`src/rtl/rggen_bus_slice_if.sv`:
```
// ---------------------------------------------------------------------------
// rggen_bus_pkg / rggen_bus_if
//
// Purpose : Shared access/status encodings and the simple valid/ready
//           register bus used between a host adapter and a register block.
//
// Interface signals:
//   valid      - request valid (master -> slave)
//   access     - access kind, rggen_access (master -> slave)
//   address    - byte address, ADDRESS_WIDTH bits (master -> slave)
//   write_data - write data, BUS_WIDTH bits (master -> slave)
//   strobe     - byte enables, STROBE_WIDTH bits (master -> slave)
//   ready      - response valid, one cycle per request (slave -> master)
//   status     - response status, rggen_status (slave -> master)
//   read_data  - read data, BUS_WIDTH bits (slave -> master)
// ---------------------------------------------------------------------------
package rggen_bus_pkg;

    typedef enum logic [1:0] {
        RGGEN_READ         = 2'b00,
        RGGEN_POSTED_WRITE = 2'b01,
        RGGEN_WRITE        = 2'b11
    } rggen_access;

    typedef enum logic [1:0] {
        RGGEN_OKAY         = 2'b00,
        RGGEN_EXOKAY       = 2'b01,
        RGGEN_SLAVE_ERROR  = 2'b10,
        RGGEN_DECODE_ERROR = 2'b11
    } rggen_status;

endpackage

interface rggen_bus_if #(
    parameter int ADDRESS_WIDTH = 16,
    parameter int BUS_WIDTH     = 32,
    parameter int STROBE_WIDTH  = BUS_WIDTH / 8
);

    logic                           valid;
    rggen_bus_pkg::rggen_access     access;
    logic [ADDRESS_WIDTH-1:0]       address;
    logic [BUS_WIDTH-1:0]           write_data;
    logic [STROBE_WIDTH-1:0]        strobe;
    logic                           ready;
    rggen_bus_pkg::rggen_status     status;
    logic [BUS_WIDTH-1:0]           read_data;

    modport master (
        output valid, access, address, write_data, strobe,
        input  ready, status, read_data
    );

    modport slave (
        input  valid, access, address, write_data, strobe,
        output ready, status, read_data
    );

endinterface

```
`src/rtl/rggen_bus_slice.sv`:
```
// ---------------------------------------------------------------------------
// rggen_bus_slice
//
// Purpose : Non-pipelined register slice between a host adapter (upstream)
//           and a register block (downstream). One transaction is in flight
//           at a time: IDLE captures the request, REQUEST presents it
//           downstream, RESPONSE returns the captured answer upstream for
//           exactly one cycle.
//
// Ports:
//   i_clk     - clock, rising edge
//   i_rst_n   - asynchronous active-low reset
//   slave_if  - rggen_bus_if.slave, upstream side facing the host adapter
//   master_if - rggen_bus_if.master, downstream side facing the register block
//
// Build option:
//   RGGEN_BUS_SLICE_TIMEOUT_EN - when defined, a REQUEST that sees no
//   downstream ready for TIMEOUT_CYCLES cycles is completed locally with
//   RGGEN_SLAVE_ERROR and zero read data. When undefined, REQUEST waits
//   indefinitely and TIMEOUT_CYCLES has no effect.
// ---------------------------------------------------------------------------
module rggen_bus_slice
    import rggen_bus_pkg::*;
#(
    parameter int ADDRESS_WIDTH  = 16,
    parameter int BUS_WIDTH      = 32,
    parameter int STROBE_WIDTH   = BUS_WIDTH / 8,
    parameter int TIMEOUT_CYCLES = 256
) (
    input logic         i_clk,
    input logic         i_rst_n,
    rggen_bus_if.slave  slave_if,
    rggen_bus_if.master master_if
);

    typedef enum logic [1:0] {
        IDLE,
        REQUEST,
        RESPONSE
    } state_e;

    state_e                     state_q,      state_d;
    rggen_access                access_q,     access_d;
    logic [ADDRESS_WIDTH-1:0]   address_q,    address_d;
    logic [BUS_WIDTH-1:0]       write_data_q, write_data_d;
    logic [STROBE_WIDTH-1:0]    strobe_q,     strobe_d;
    rggen_status                status_q,     status_d;
    logic [BUS_WIDTH-1:0]       read_data_q,  read_data_d;

`ifdef RGGEN_BUS_SLICE_TIMEOUT_EN
    localparam int COUNT_WIDTH = (TIMEOUT_CYCLES > 1) ? $clog2(TIMEOUT_CYCLES) : 1;
    localparam logic [COUNT_WIDTH-1:0] TIMEOUT_LIMIT = COUNT_WIDTH'(TIMEOUT_CYCLES - 1);

    logic [COUNT_WIDTH-1:0]     count_q,      count_d;
`endif

    // Next-state and capture logic. Request fields are only loaded in IDLE
    // and response fields only in REQUEST, so everything else holds.
    always_comb begin
        state_d      = state_q;
        access_d     = access_q;
        address_d    = address_q;
        write_data_d = write_data_q;
        strobe_d     = strobe_q;
        status_d     = status_q;
        read_data_d  = read_data_q;
`ifdef RGGEN_BUS_SLICE_TIMEOUT_EN
        count_d      = count_q;
`endif

        case (state_q)
            IDLE: begin
                if (slave_if.valid) begin
                    access_d     = slave_if.access;
                    address_d    = slave_if.address;
                    write_data_d = slave_if.write_data;
                    strobe_d     = slave_if.strobe;
                    state_d      = REQUEST;
`ifdef RGGEN_BUS_SLICE_TIMEOUT_EN
                    count_d      = '0;
`endif
                end
            end
            REQUEST: begin
                // A real downstream answer wins over an expiring timeout.
                if (master_if.ready) begin
                    status_d    = master_if.status;
                    read_data_d = master_if.read_data;
                    state_d     = RESPONSE;
                end
`ifdef RGGEN_BUS_SLICE_TIMEOUT_EN
                else if (count_q == TIMEOUT_LIMIT) begin
                    status_d    = RGGEN_SLAVE_ERROR;
                    read_data_d = '0;
                    state_d     = RESPONSE;
                end
                else begin
                    count_d = count_q + COUNT_WIDTH'(1);
                end
`endif
            end
            RESPONSE: begin
                // Upstream valid seen here is deliberately not accepted.
                state_d = IDLE;
            end
            default: begin
                state_d = IDLE;
            end
        endcase
    end

    // State and data registers.
    always_ff @(posedge i_clk or negedge i_rst_n) begin
        if (!i_rst_n) begin
            state_q      <= IDLE;
            access_q     <= RGGEN_READ;
            address_q    <= '0;
            write_data_q <= '0;
            strobe_q     <= '0;
            status_q     <= RGGEN_OKAY;
            read_data_q  <= '0;
        end
        else begin
            state_q      <= state_d;
            access_q     <= access_d;
            address_q    <= address_d;
            write_data_q <= write_data_d;
            strobe_q     <= strobe_d;
            status_q     <= status_d;
            read_data_q  <= read_data_d;
        end
    end

`ifdef RGGEN_BUS_SLICE_TIMEOUT_EN
    // Request timeout counter.
    always_ff @(posedge i_clk or negedge i_rst_n) begin
        if (!i_rst_n) begin
            count_q <= '0;
        end
        else begin
            count_q <= count_d;
        end
    end
`endif

    // Handshake outputs decode straight from the state register so that an
    // asynchronous reset drops them without waiting for a clock edge.
    assign master_if.valid      = (state_q == REQUEST);
    assign master_if.access     = access_q;
    assign master_if.address    = address_q;
    assign master_if.write_data = write_data_q;
    assign master_if.strobe     = strobe_q;

    assign slave_if.ready       = (state_q == RESPONSE);
    assign slave_if.status      = status_q;
    assign slave_if.read_data   = read_data_q;

endmodule

```
`src/flat_wrapper.sv`:
```
// flat-port wrapper written by rule: the top's interface ports become plain ports
module rggen_bus_slice_flat import rggen_bus_pkg::*;
#(
    parameter int ADDRESS_WIDTH  = 16,
    parameter int BUS_WIDTH      = 32,
    parameter int STROBE_WIDTH   = BUS_WIDTH / 8,
    parameter int TIMEOUT_CYCLES = 256
)
  (i_clk, i_rst_n, slave_if_valid, slave_if_access, slave_if_address, slave_if_write_data, slave_if_strobe, slave_if_ready, slave_if_status, slave_if_read_data, master_if_valid, master_if_access, master_if_address, master_if_write_data, master_if_strobe, master_if_ready, master_if_status, master_if_read_data);
  rggen_bus_if #(.ADDRESS_WIDTH(ADDRESS_WIDTH), .BUS_WIDTH(BUS_WIDTH), .STROBE_WIDTH(STROBE_WIDTH)) slave_if_i ();
  rggen_bus_if #(.ADDRESS_WIDTH(ADDRESS_WIDTH), .BUS_WIDTH(BUS_WIDTH), .STROBE_WIDTH(STROBE_WIDTH)) master_if_i ();
  input logic i_clk;
  input logic i_rst_n;
  input wire logic [$bits(slave_if_i.valid)-1:0] slave_if_valid;
  input wire logic [$bits(slave_if_i.access)-1:0] slave_if_access;
  input wire logic [$bits(slave_if_i.address)-1:0] slave_if_address;
  input wire logic [$bits(slave_if_i.write_data)-1:0] slave_if_write_data;
  input wire logic [$bits(slave_if_i.strobe)-1:0] slave_if_strobe;
  output wire logic [$bits(slave_if_i.ready)-1:0] slave_if_ready;
  output wire logic [$bits(slave_if_i.status)-1:0] slave_if_status;
  output wire logic [$bits(slave_if_i.read_data)-1:0] slave_if_read_data;
  output wire logic [$bits(master_if_i.valid)-1:0] master_if_valid;
  output wire logic [$bits(master_if_i.access)-1:0] master_if_access;
  output wire logic [$bits(master_if_i.address)-1:0] master_if_address;
  output wire logic [$bits(master_if_i.write_data)-1:0] master_if_write_data;
  output wire logic [$bits(master_if_i.strobe)-1:0] master_if_strobe;
  input wire logic [$bits(master_if_i.ready)-1:0] master_if_ready;
  input wire logic [$bits(master_if_i.status)-1:0] master_if_status;
  input wire logic [$bits(master_if_i.read_data)-1:0] master_if_read_data;
  assign slave_if_i.valid = slave_if_valid;
  assign slave_if_i.access = slave_if_access;
  assign slave_if_i.address = slave_if_address;
  assign slave_if_i.write_data = slave_if_write_data;
  assign slave_if_i.strobe = slave_if_strobe;
  assign slave_if_ready = slave_if_i.ready;
  assign slave_if_status = slave_if_i.status;
  assign slave_if_read_data = slave_if_i.read_data;
  assign master_if_valid = master_if_i.valid;
  assign master_if_access = master_if_i.access;
  assign master_if_address = master_if_i.address;
  assign master_if_write_data = master_if_i.write_data;
  assign master_if_strobe = master_if_i.strobe;
  assign master_if_i.ready = master_if_ready;
  assign master_if_i.status = master_if_status;
  assign master_if_i.read_data = master_if_read_data;
  rggen_bus_slice #(.ADDRESS_WIDTH(ADDRESS_WIDTH), .BUS_WIDTH(BUS_WIDTH), .STROBE_WIDTH(STROBE_WIDTH), .TIMEOUT_CYCLES(TIMEOUT_CYCLES)) u_core (.i_clk(i_clk), .i_rst_n(i_rst_n), .slave_if(slave_if_i), .master_if(master_if_i));
endmodule
```
`config.mk`:
```
export PLATFORM = asap7
export DESIGN_NAME = rggen_bus_slice_flat
export DESIGN_NICKNAME = d
export VERILOG_FILES = /design/src/rtl/rggen_bus_slice_if.sv /design/src/rtl/rggen_bus_slice.sv /design/src/flat_wrapper.sv
export SDC_FILE = /design/constraint.sdc
export NUM_CORES = 1
export LEC_CHECK = 0
export BUFFER_PORTS_ARGS = -buffer_cell BUFx2_ASAP7_75t_R
export CAP_MARGIN = 20
export CORE_UTILIZATION = 50
export CORNER = WC
export CTS_CLUSTER_DIAMETER = 10
export CTS_CLUSTER_SIZE = 30
export DETAILED_ROUTE_END_ITERATION = 8
export PLACE_DENSITY = 0.9
export SLEW_MARGIN = 20
export SYNTH_ARGS = -nofsm -noshare
export SYNTH_HDL_FRONTEND = slang
export SYNTH_SLANG_ARGS = --single-unit
export TNS_END_PERCENT = 20
```
`constraint.sdc`:
```
# times in ps, capacitances in fF
create_clock -name i_clk -period 465 [get_ports i_clk]
set_input_delay 139.5 -clock i_clk [delete_from_list [all_inputs] [get_ports i_clk]]
set_output_delay 139.5 -clock i_clk [all_outputs]
set_load 2 [all_outputs]
```
==> impl_metrics.csv, run 1 <==
group,metric,value,unit
status,status,"finished clean",
global_routing,track_usage,9.32,%
clocking,cts_tree,"built",
yosys,yosysSeqAreaShare,58.8,%
global_routing,grt_pass1_wl,1990,um
placed_design,io_buffer_count,181,
die,dieWidth,12.8,um
placed_design,gp_congestion,0.559,
drt,drtIter0Drc,129,
drt,vias_per_cell,5.86,
timing,finalCriticalPeriod,439,ps
worst_hold_path,hold_class,"in2async",
yosys,ys_warn_count,1,
drt,dr.pass1.iters,4,
timing,skew,5.70,ps
die,row_count,39,
timing,finalSetupViolCount,0,
global_routing,overflow,0,
drt,avgRoutedWirePerCell,1.67,um
clocking,clkSinkCount,90,
timing,max-slew-margin-rel,43.1,%
global_routing,grt_pass1_vias,4212,
clocking,post_cts_resized,0,
timing,fmax,2.28,GHz
timing,rsz0062_at_grt,"false",
timing,min_period_over_period,94.4,%
yosys,yosys.area.top_type,"DFFASRHQNx1",
cells_and_area,areaGrowthSynthToFinish,33.9,%
yosys,synth_top_area_share,58.8,%
die,coreArea,113,um2
drt,drtAntennaViolNets,0,
worst_setup_path,cp.arrival,300,ps
clocking,cts.path.max_buffers,2,
timing,fin_setup_tns,0,ps
clocking,holdBufCountCts,0,
drt,num_vias,4339,
cells_and_area,drive_above_1_share,36.7,%
die,initial_core_util,51.5,%
yosys,netlist_area,58.0,um2
placed_design,place_hpwl,980,um
worst_setup_path,critPathRequiredTime,326,ps
clocking,post-cts-setup-buffers,0,
cells_and_area,fin_nets,750,
global_routing,grt_max_degree,42,
pwr,ir_drop,4.66,mV
yosys,synth.distinct_cells,15,
yosys,synthCells,391,
timing,hold_viol,0,
worst_setup_path,critPathKind,"reg2out",
worst_setup_path,worstSetupEndpointType,"primary output",
cells_and_area,antennaDiodeCount,0,
worst_setup_path,critPathMaxFanout,5,
timing,slew_violations,0,
pwr,powerDensity,10000,mW/mm2
pwr,report.power.total,779,uW
pwr,leakagePower,0.689,uW
drt,wl,1240,um
die,die_y,12.8,um
yosys,synth_area_leaders,"DFFASRHQNx1 (59%), AO21x1 (9.0%), NOR2x1 (8.1%), INVx1 (6.9%), AND4x1 (6.0%)",
clocking,cts_buffers,9,
clocking,cts.clk_slew.worst_paths,36,ps
die,ioPinCount,182,
flow_run,maxCapViolCount,0,
worst_setup_path,worst_setup_path_start_kind,"flip-flop",
die,die-area,163,um2
yosys,ys_ff_latch,90,
yosys,postSynthAreaPerCell,0.148,um2
worst_setup_path,r2r_cells,4,
clocking,insertion_delay,91,ps
clocking,cts-htree-levels,3,
timing,worstMarginPinSlew,182,ps
drt,drc,0,
clocking,ctsRootBufferMaster,"BUFx4",
==> power breakdown <==
group          total [uW]  internal (uW)  switching (uW)
sequential            324            281            42.5
clock                 116           61.4            54.1
combinational         340            166             173
==> layer usage <==
| metal | GRT usage, % | up-vias | wire length [um] |
|---|---|---|---|
| M1 | - | 1661 | - |
| M2 | 21.7 | 2215 | 439 |
| M3 | 15.8 | 374 | 511 |
| M4 | 5.10 | 89 | 215 |
| M5 | 4.21 | 0 | 75 |
| M6 | 0 | 0 | 0 |
| M7 | 0 | - | 0 |
==> critical path, stage by stage, from the launching register on <==
cell	delay, ps
DFFASRHQNx1	116
INVx1	28
AND2x2	34
BUFx2	31
==> final timing paths <==
path | slack (ps) | to | start
max | 26 | master_if_valid | u_core.state_q[0]
min | 62 | u_core.master_if.write_data[22] | i_rst_n
max reg2reg | 87 | u_core.slave_if.read_data[30] | u_core.state_q[0]
min reg2reg | 104 | u_core.slave_if.read_data[31] | u_core.slave_if.read_data[31]
max in group asynchronous | 261 | u_core.master_if.write_data[20] | i_rst_n
min in group i_clk | 72 | u_core.master_if.address[14] | slave_if_address[14]
==> logic make-up after synthesis <==
family | after synthesis | share of synthesized area, %
AO/OA/AOI/OAI | 89 | 14.2
flip-flops | 90 | 58.8
buffers and inverters | 117 | 11.9
AND/OR/NAND/NOR | 94 | 15.1
other | 1 | 0.0754
==> final cells by class <==
cell class | count | area, um2
clock buffers | 16 | 2.00
fillers | 528 | 34.9
inverters | 92 | 4.04
multi-input cells | 183 | 16.9
flip-flops and latches | 90 | 34.1
well taps | 78 | 2.27
tie cells | 90 | 3.94
repair buffers | 192 | 14.3
==> flip-flops by register name, summed over array words and instances, names as in the netlist <==
signal,flops
u_core.state_q,2
u_core.master_if.strobe,4
u_core.slave_if.read_data,32
u_core.slave_if.status,2
u_core.master_if.write_data,32
u_core.master_if.address,16
u_core.master_if.access,2
==> cell usage after synthesis, drive strengths merged <==
cell       number
AND3            1
NOR2           54
AO21           89
BUF            25
TIEHI           1
AND2            4
OR3             1
INV            92
DFFASRHQN      90
AND4           34
==> per-stage QoR <==
step                      instance area (um2)  instances  worst slack [ps]  utilization [%]  hold WS (ps)
after CTS                                77.6        741              20.8             69.0          62.9
final                                    77.6        741              25.8             69.0          62.5
after detailed placement                 75.6        725              77.4             67.2           102
after global routing                     77.6        741              10.0             69.0          58.6
after floorplan                          61.9        480              72.7                -           107
after global placement                   75.6        725              80.6             67.2           102
==> placed cells by master (no fill, tap or decap), drive strengths merged <==
| master | synthesis | final |
|---|---|---|
| TIEHI | 1 | 90 |
| NOR2 | 54 | 54 |
| OR3 | 1 | 1 |
| AND4 | 34 | 34 |
| AND2 | 4 | 4 |
| BUF | 25 | 208 |
| AND3 | 1 | 1 |
| DFFASRHQN | 90 | 90 |
| INV | 92 | 92 |
| AO21 | 89 | 89 |
No activity file was read; power rests on OpenSTA's default activity.
==> run 2: changes to the inputs <==
Settings changed: ABC_AREA from default to 1, CORE_UTILIZATION 50 to 53, GPL_TIMING_DRIVEN from default to 0, PLACE_DENSITY 0.9 to 0.91.
==> run 2 against run 1 <==
Net effect:
- area after synthesis increased by 26%
- clock power decreased by 14%
- combinational power increased by 46%
- maximum frequency decreased by 1.8%
- final area increased by 23%
- sequential share of layout area decreased by 8.1 points
- critical path type unchanged
- largest power group unchanged
- flip-flop and latch count unchanged
- final cell count increased by 16%
- die area increased by 16%
==> impl_metrics.csv, run 2 <==
group,metric,value,unit
status,status,"finished clean",
yosys,ys_top_cells_by_count,"INVx1 (143), OAI21x1 (143), DFFASRHQNx1 (90), NAND2x2 (31), NAND3x1 (25)",
worst_hold_path,hold_class,"in2async",
die,row_count,43,
global_routing,grt_max_degree,38,
drt,drtIter0Drc,49,
placed_design,placed_cells,841,
worst_setup_path,critPathKind,"reg2out",
cells_and_area,antennaDiodeCount,0,
global_routing,overflow,0,
worst_setup_path,slowest_delay,99,ps
timing,hold_viol,0,
cells_and_area,drive_above_1_share,35.8,%
timing,worstMarginPinSlew,181,ps
global_routing,grt_pass1_wl,2470,um
cells_and_area,final_area,95.2,um2
yosys,yosys.area.top_type,"DFFASRHQNx1",
die,coreArea,136,um2
timing,min_period_over_period,96.1,%
clocking,cts-htree-levels,3,
timing,finalSetupViolCount,0,
global_routing,track_usage,10.0,%
die,die_y,13.7,um
timing,fmax,2.24,GHz
worst_setup_path,crit_slowest_cell,"DFFASRHQNx1",
yosys,postSynthAreaPerCell,0.151,um2
timing,rsz0062_at_grt,"false",
worst_setup_path,cp.arrival,308,ps
yosys,synth_area_leaders,"DFFASRHQNx1 (47%), OAI21x1 (23%), INVx1 (8.6%), NAND2x2 (6.2%), NAND3x1 (5.5%)",
pwr,powerDensity,9560,mW/mm2
cells_and_area,finalNonFillerCells,862,
cells_and_area,final_cell_mix,"BUFx2 (197), INVx1 (143), OAI21x1 (143)",
drt,vias_per_cell,5.87,
clocking,cts_buffers,9,
die,die-area,189,um2
placed_design,place_hpwl,1230,um
cells_and_area,areaGrowthSynthToFinish,30.1,%
worst_setup_path,worstSetupEndpointType,"primary output",
drt,num_vias,5063,
yosys,ys_async_sr_fraction,100,%
yosys,synth_flop_cell,"DFFASRHQNx1",
die,initial_core_util,53.8,%
worst_setup_path,critPathMaxFanout,2,
flow_run,maxCapViolCount,0,
die,dieWidth,13.7,um
timing,slew_violations,0,
yosys,yosysSeqAreaShare,46.7,%
worst_setup_path,worst_setup_path_start_kind,"flip-flop",
clocking,insertion_delay,93,ps
yosys,ys_ff_latch,90,
yosys,synthCells,484,
yosys,ys_warn_count,1,
pwr,leakagePower,0.818,uW
clocking,holdBufCountCts,0,
clocking,cts.clk_slew.worst_paths,38,ps
global_routing,grt_pass1_vias,5008,
yosys,netlist_area,73.1,um2
drt,wl,1510,um
timing,skew,5.27,ps
clocking,cts.path.max_buffers,2,
clocking,clkSinkCount,90,
timing,fin_setup_tns,0,ps
drt,avgRoutedWirePerCell,1.75,um
timing,whs,43.4,ps
drt,drc,0,
cells_and_area,layout.cells.most_common,"BUFx2",
placed_design,gp_congestion,0.565,
clocking,ctsRootBufferMaster,"BUFx4",
pwr,ir_drop,3.82,mV
worst_setup_path,critPathRequiredTime,326,ps
clocking,cts_tree,"built",
die,ioPinCount,182,
yosys,synth.distinct_cells,18,
worst_setup_path,worstPathCellList,"BUFx2 > INVx2 > NOR2x1 > BUFx3",
timing,max-slew-margin-rel,43.4,%
placed_design,io_buffer_count,180,
drt,drtAntennaViolNets,0,
timing,finalCriticalPeriod,447,ps
worst_setup_path,r2r_cells,6,
drt,dr.pass1.iters,3,
yosys,synth_top_area_share,46.7,%
cells_and_area,fin_nets,863,
placed_design,dpl_cell_area,93.3,um2
[run 2: cell count changes after synthesis, sizes merged]
cell   before  now
AND3        1    0
OR2         0    1
AND2        4    0
INV        92  146
OR3         1    0
BUF        25   30
NAND3       0   34
AND4       34    0
NAND2       0   36
NOR2       54    3
AO21       89    0
OAI21       0  143
[run 2: repair_timing]
item                       4_1_cts  5_1_grt
setup endpoints to repair        1        2
gates resized for setup          0        4
setup buffers                    4        2
[run 2: worst max-delay path: cells and delay by family, from the launching register on]
kind          cells  cell delay [ps]
buf+inv           3               98
simple gates      1               17
flops             1               99
[run 2: cells by family (layout without fill, tap and decap cells)]
logic type             Yosys count  count (layout)  synth area share, %
buffers and inverters          176             379                 14.1
AOI/OAI and AO/OA              143             143                 22.8
DFF                             90              90                 46.7
and+or+nand+nor                 74              74                 16.4
other                            1              90               0.0598
[run 2: worst paths after layout]
path / startpoint / endpoint / slack (ps)
worst min-delay path: i_rst_n / u_core.master_if.write_data[17] / 43
worst min register to register: u_core.master_if.write_data[5] / u_core.master_if.write_data[5] / 93
worst max-delay path: u_core.state_q[0] / slave_if_ready / 18
worst max register to register: u_core.state_q[1] / u_core.master_if.write_data[16] / 105
max in group asynchronous: i_rst_n / u_core.slave_if.read_data[31] / 322
min in group i_clk: slave_if_address[0] / u_core.master_if.address[0] / 65
[run 2: layout make-up]
type	instances	area (um2)
Multi-Input combinational cell	217	28.7
Tie cell	90	3.94
Inverter	146	6.47
Fill cell	644	40.9
Sequential cell	90	34.1
Clock inverter	4	0.306
Timing Repair Buffer	188	14.3
Buffer	29	3.57
Tap cell	86	2.51
Clock buffer	12	1.27
[run 2: metal layers]
| layer | wire [um] | global-route usage [%] |
|---|---|---|
| M2 | 499 | 21.1 |
| M4 | 199 | 4.35 |
| M3 | 728 | 19.9 |
| M7 | 0 | 0 |
| M6 | 0 | 0 |
| M5 | 81 | 4.11 |
[run 2: report_power, final]
group          leakage, uW  internal [uW]  switching (uW)
registers            0.208            291            23.7
clock network       0.0256           40.6            59.3
logic                0.584            193             301
total                0.818            525             384
[run 2: metrics by stage]
step	power [uW]	utilization, %	setup slack [ps]
after floorplan	673	-	92.7
after global placement	805	68.1	41.6
after detailed placement	819	68.6	37.0
after CTS	919	70.0	-5.77
after global routing	947	69.9	1.92
final	910	69.9	17.9
==> run 3: changes to the inputs <==
Settings changed: REMOVE_ABC_BUFFERS from default to 1, SKIP_LAST_GASP from default to 1.
==> run 3 against run 2 <==
Net effect:
- setup slack got worse by 9.6 ps
- worst hold slack better by 4.8 ps
- non-clock buffer count decreased by 3
- first-iteration DRC count grew 120%
- total power is 3.9% higher
- largest cell class unchanged
- highest routed layer unchanged
==> impl_metrics.csv, run 3 (synthesized netlist as in run 2, its figures left out) <==
group,metric,value,unit
die,row_count,43,
worst_setup_path,ff2ff_setup_slack,28,ps
die,dieWidth,13.7,um
drt,wl_m4,227,um
clocking,insertion_delay,95,ps
global_routing,grt_pass1_wl,2530,um
worst_setup_path,r2r_cells,7,
die,coreArea,136,um2
cells_and_area,antennaDiodeCount,0,
timing,fmax,2.19,GHz
drt,dr.pass1.iters,3,
die,die-area,189,um2
die,initial_core_util,53.8,%
timing,rsz0062_at_grt,"true",
drt,vias_per_cell,6.07,
timing,max-slew-margin-rel,48.5,%
timing,slew_violations,0,
timing,min_period_over_period,98.2,%
pwr,p_sw_share,40.9,%
clocking,ctsRootBufferMaster,"BUFx4",
worst_setup_path,critPathRequiredTime,326,ps
drt,wl_m2,499,um
timing,worstMarginPinSlew,165,ps
pwr,leakagePower,0.858,uW
worst_setup_path,critPathMaxFanout,8,
status,status,"finished clean",
drt,wl,1570,um
placed_design,placed_cells,832,
worst_hold_path,hold_class,"in2async",
cells_and_area,layout.cells.most_common,"BUFx2",
drt,wl_m3,773,um
clocking,cts.path.max_buffers,2,
placed_design,place_hpwl,1290,um
pwr,combPwrFrac,54.1,%
worst_setup_path,r2r_start,"u_core.state_q[1]",
drt,num_vias,5204,
worst_setup_path,worst_setup_path_start_kind,"flip-flop",
worst_setup_path,reg2reg_to,"u_core.master_if.address[5]",
timing,finalSetupViolCount,0,
drt,drtIter0Drc,106,
pwr,p_seq_share,33.4,%
clocking,cts.clk_slew.worst_paths,39,ps
cells_and_area,finalNonFillerCells,858,
worst_setup_path,worstSetupEndpointType,"primary output",
cells_and_area,fin_nets,860,
clocking,cts-htree-levels,3,
clocking,cts_buffers,9,
clocking,cts_tree,"built",
global_routing,track_usage,10.3,%
drt,avgRoutedWirePerCell,1.83,um
global_routing,overflow,0,
timing,finalCriticalPeriod,457,ps
cells_and_area,drive_above_1_share,35.6,%
clocking,holdBufCountCts,0,
timing,fin_setup_tns,0,ps
drt,drc,0,
flow_run,maxCapViolCount,0,
cells_and_area,final_cell_mix,"BUFx2 (189), OAI21x1 (143), INVx1 (142)",
timing,setup_ws,8.39,ps
placed_design,io_buffer_count,181,
pwr,p_int,557,uW
placed_design,dpl_worst_slack,5.81,ps
die,die_y,13.7,um
placed_design,gp_congestion,0.584,
timing,hold_viol,0,
worst_setup_path,critPathKind,"reg2out",
worst_setup_path,cp.arrival,317,ps
cells_and_area,areaGrowthSynthToFinish,32.1,%
clocking,clkSinkCount,90,
global_routing,grt_pass1_vias,5175,
global_routing,grt_max_degree,36,
timing,skew,6.91,ps
drt,drtAntennaViolNets,0,
pwr,powerDensity,9790,mW/mm2
pwr,p_switching,387,uW
pwr,ir_drop,4.61,mV
pwr,pwr-share-clk,12.5,%
die,ioPinCount,182,
run 3: cell types whose count changed in the layout (fill, tap and decap cells not counted), moves of 2 or more:
cell / delta
BUFx16f: +5
BUFx3: -7
INVx3: -4
BUFx12f: -6
BUFx10: +5
BUFx2: -8
BUFx6f: +8
BUFx8: +2
run 3: power groups by stage:
| stage | logic (uW) | clock network (uW) | registers (uW) |
|---|---|---|---|
| floorplan | 333 | 0 | 319 |
| global placement | 468 | 0 | 321 |
| detailed placement | 503 | 0 | 323 |
| CTS | 509 | 119 | 316 |
| global route | 537 | 125 | 319 |
| finish | 511 | 118 | 315 |
run 3: critical path, cell delays in order (launching register included):
cell	delay (ps)
DFFASRHQNx1	99
BUFx3	39
NOR2x2	22
BUFx16f	33
BUFx3	27
run 3: per-stage QoR:
stage	hold WS, ps	power, uW	cell area, um2	utilization, %
after floorplan	106	652	73.2	-
after global placement	94.1	789	88.9	65.3
after detailed placement	95.5	826	93.6	68.8
after CTS	49.1	944	96.0	70.5
after global routing	44.5	981	96.6	71.0
final	48.2	945	96.6	71.0
run 3: how the worst max path moves through the flow:
stage / from / endpoint / slack, ps / cells past startpoint
5_1_grt: u_core.state_q[0] / slave_if_ready / -6 / 4
4_1_cts: u_core.state_q[0] / master_if_valid / -5 / 4
3_5_place_dp: u_core.state_q[1] / u_core.master_if.write_data[21] / 6 / 6
3_3_place_gp: slave_if_valid / u_core.state_q[0] / -564 / 4
6_report: u_core.state_q[0] / master_if_valid / 8 / 4
2_1_floorplan: slave_if_valid / u_core.state_q[0] / -419 / 3
run 3: layout make-up:
cell class	count	area (um2)
fill	587	39.5
sequential	90	34.1
multi-input combinational	217	28.8
timing repair buffer	214	18.8
inverter	146	6.50
tie	90	3.94
tap	86	2.51
clock buffer	15	1.95
run 3: repair_timing:
| item | in CTS | in global routing |
|---|---|---|
| resized for setup | 1 | 2 |
| setup buffers | 4 | 7 |
| hold endpoints to repair | 0 | 0 |
| endpoints found under the setup margin | 7 | 40 |
run 3: per-layer routing:
layer  GRT usage, %  vias up  part of all wire (%)
M3             20.8      388                    49
M6                0        0                     0
M2             20.6     2808                    32
M1                -     1925                     -
M7                0        -                     0
M4             5.68       83                    14
M5             3.67        0                   4.3
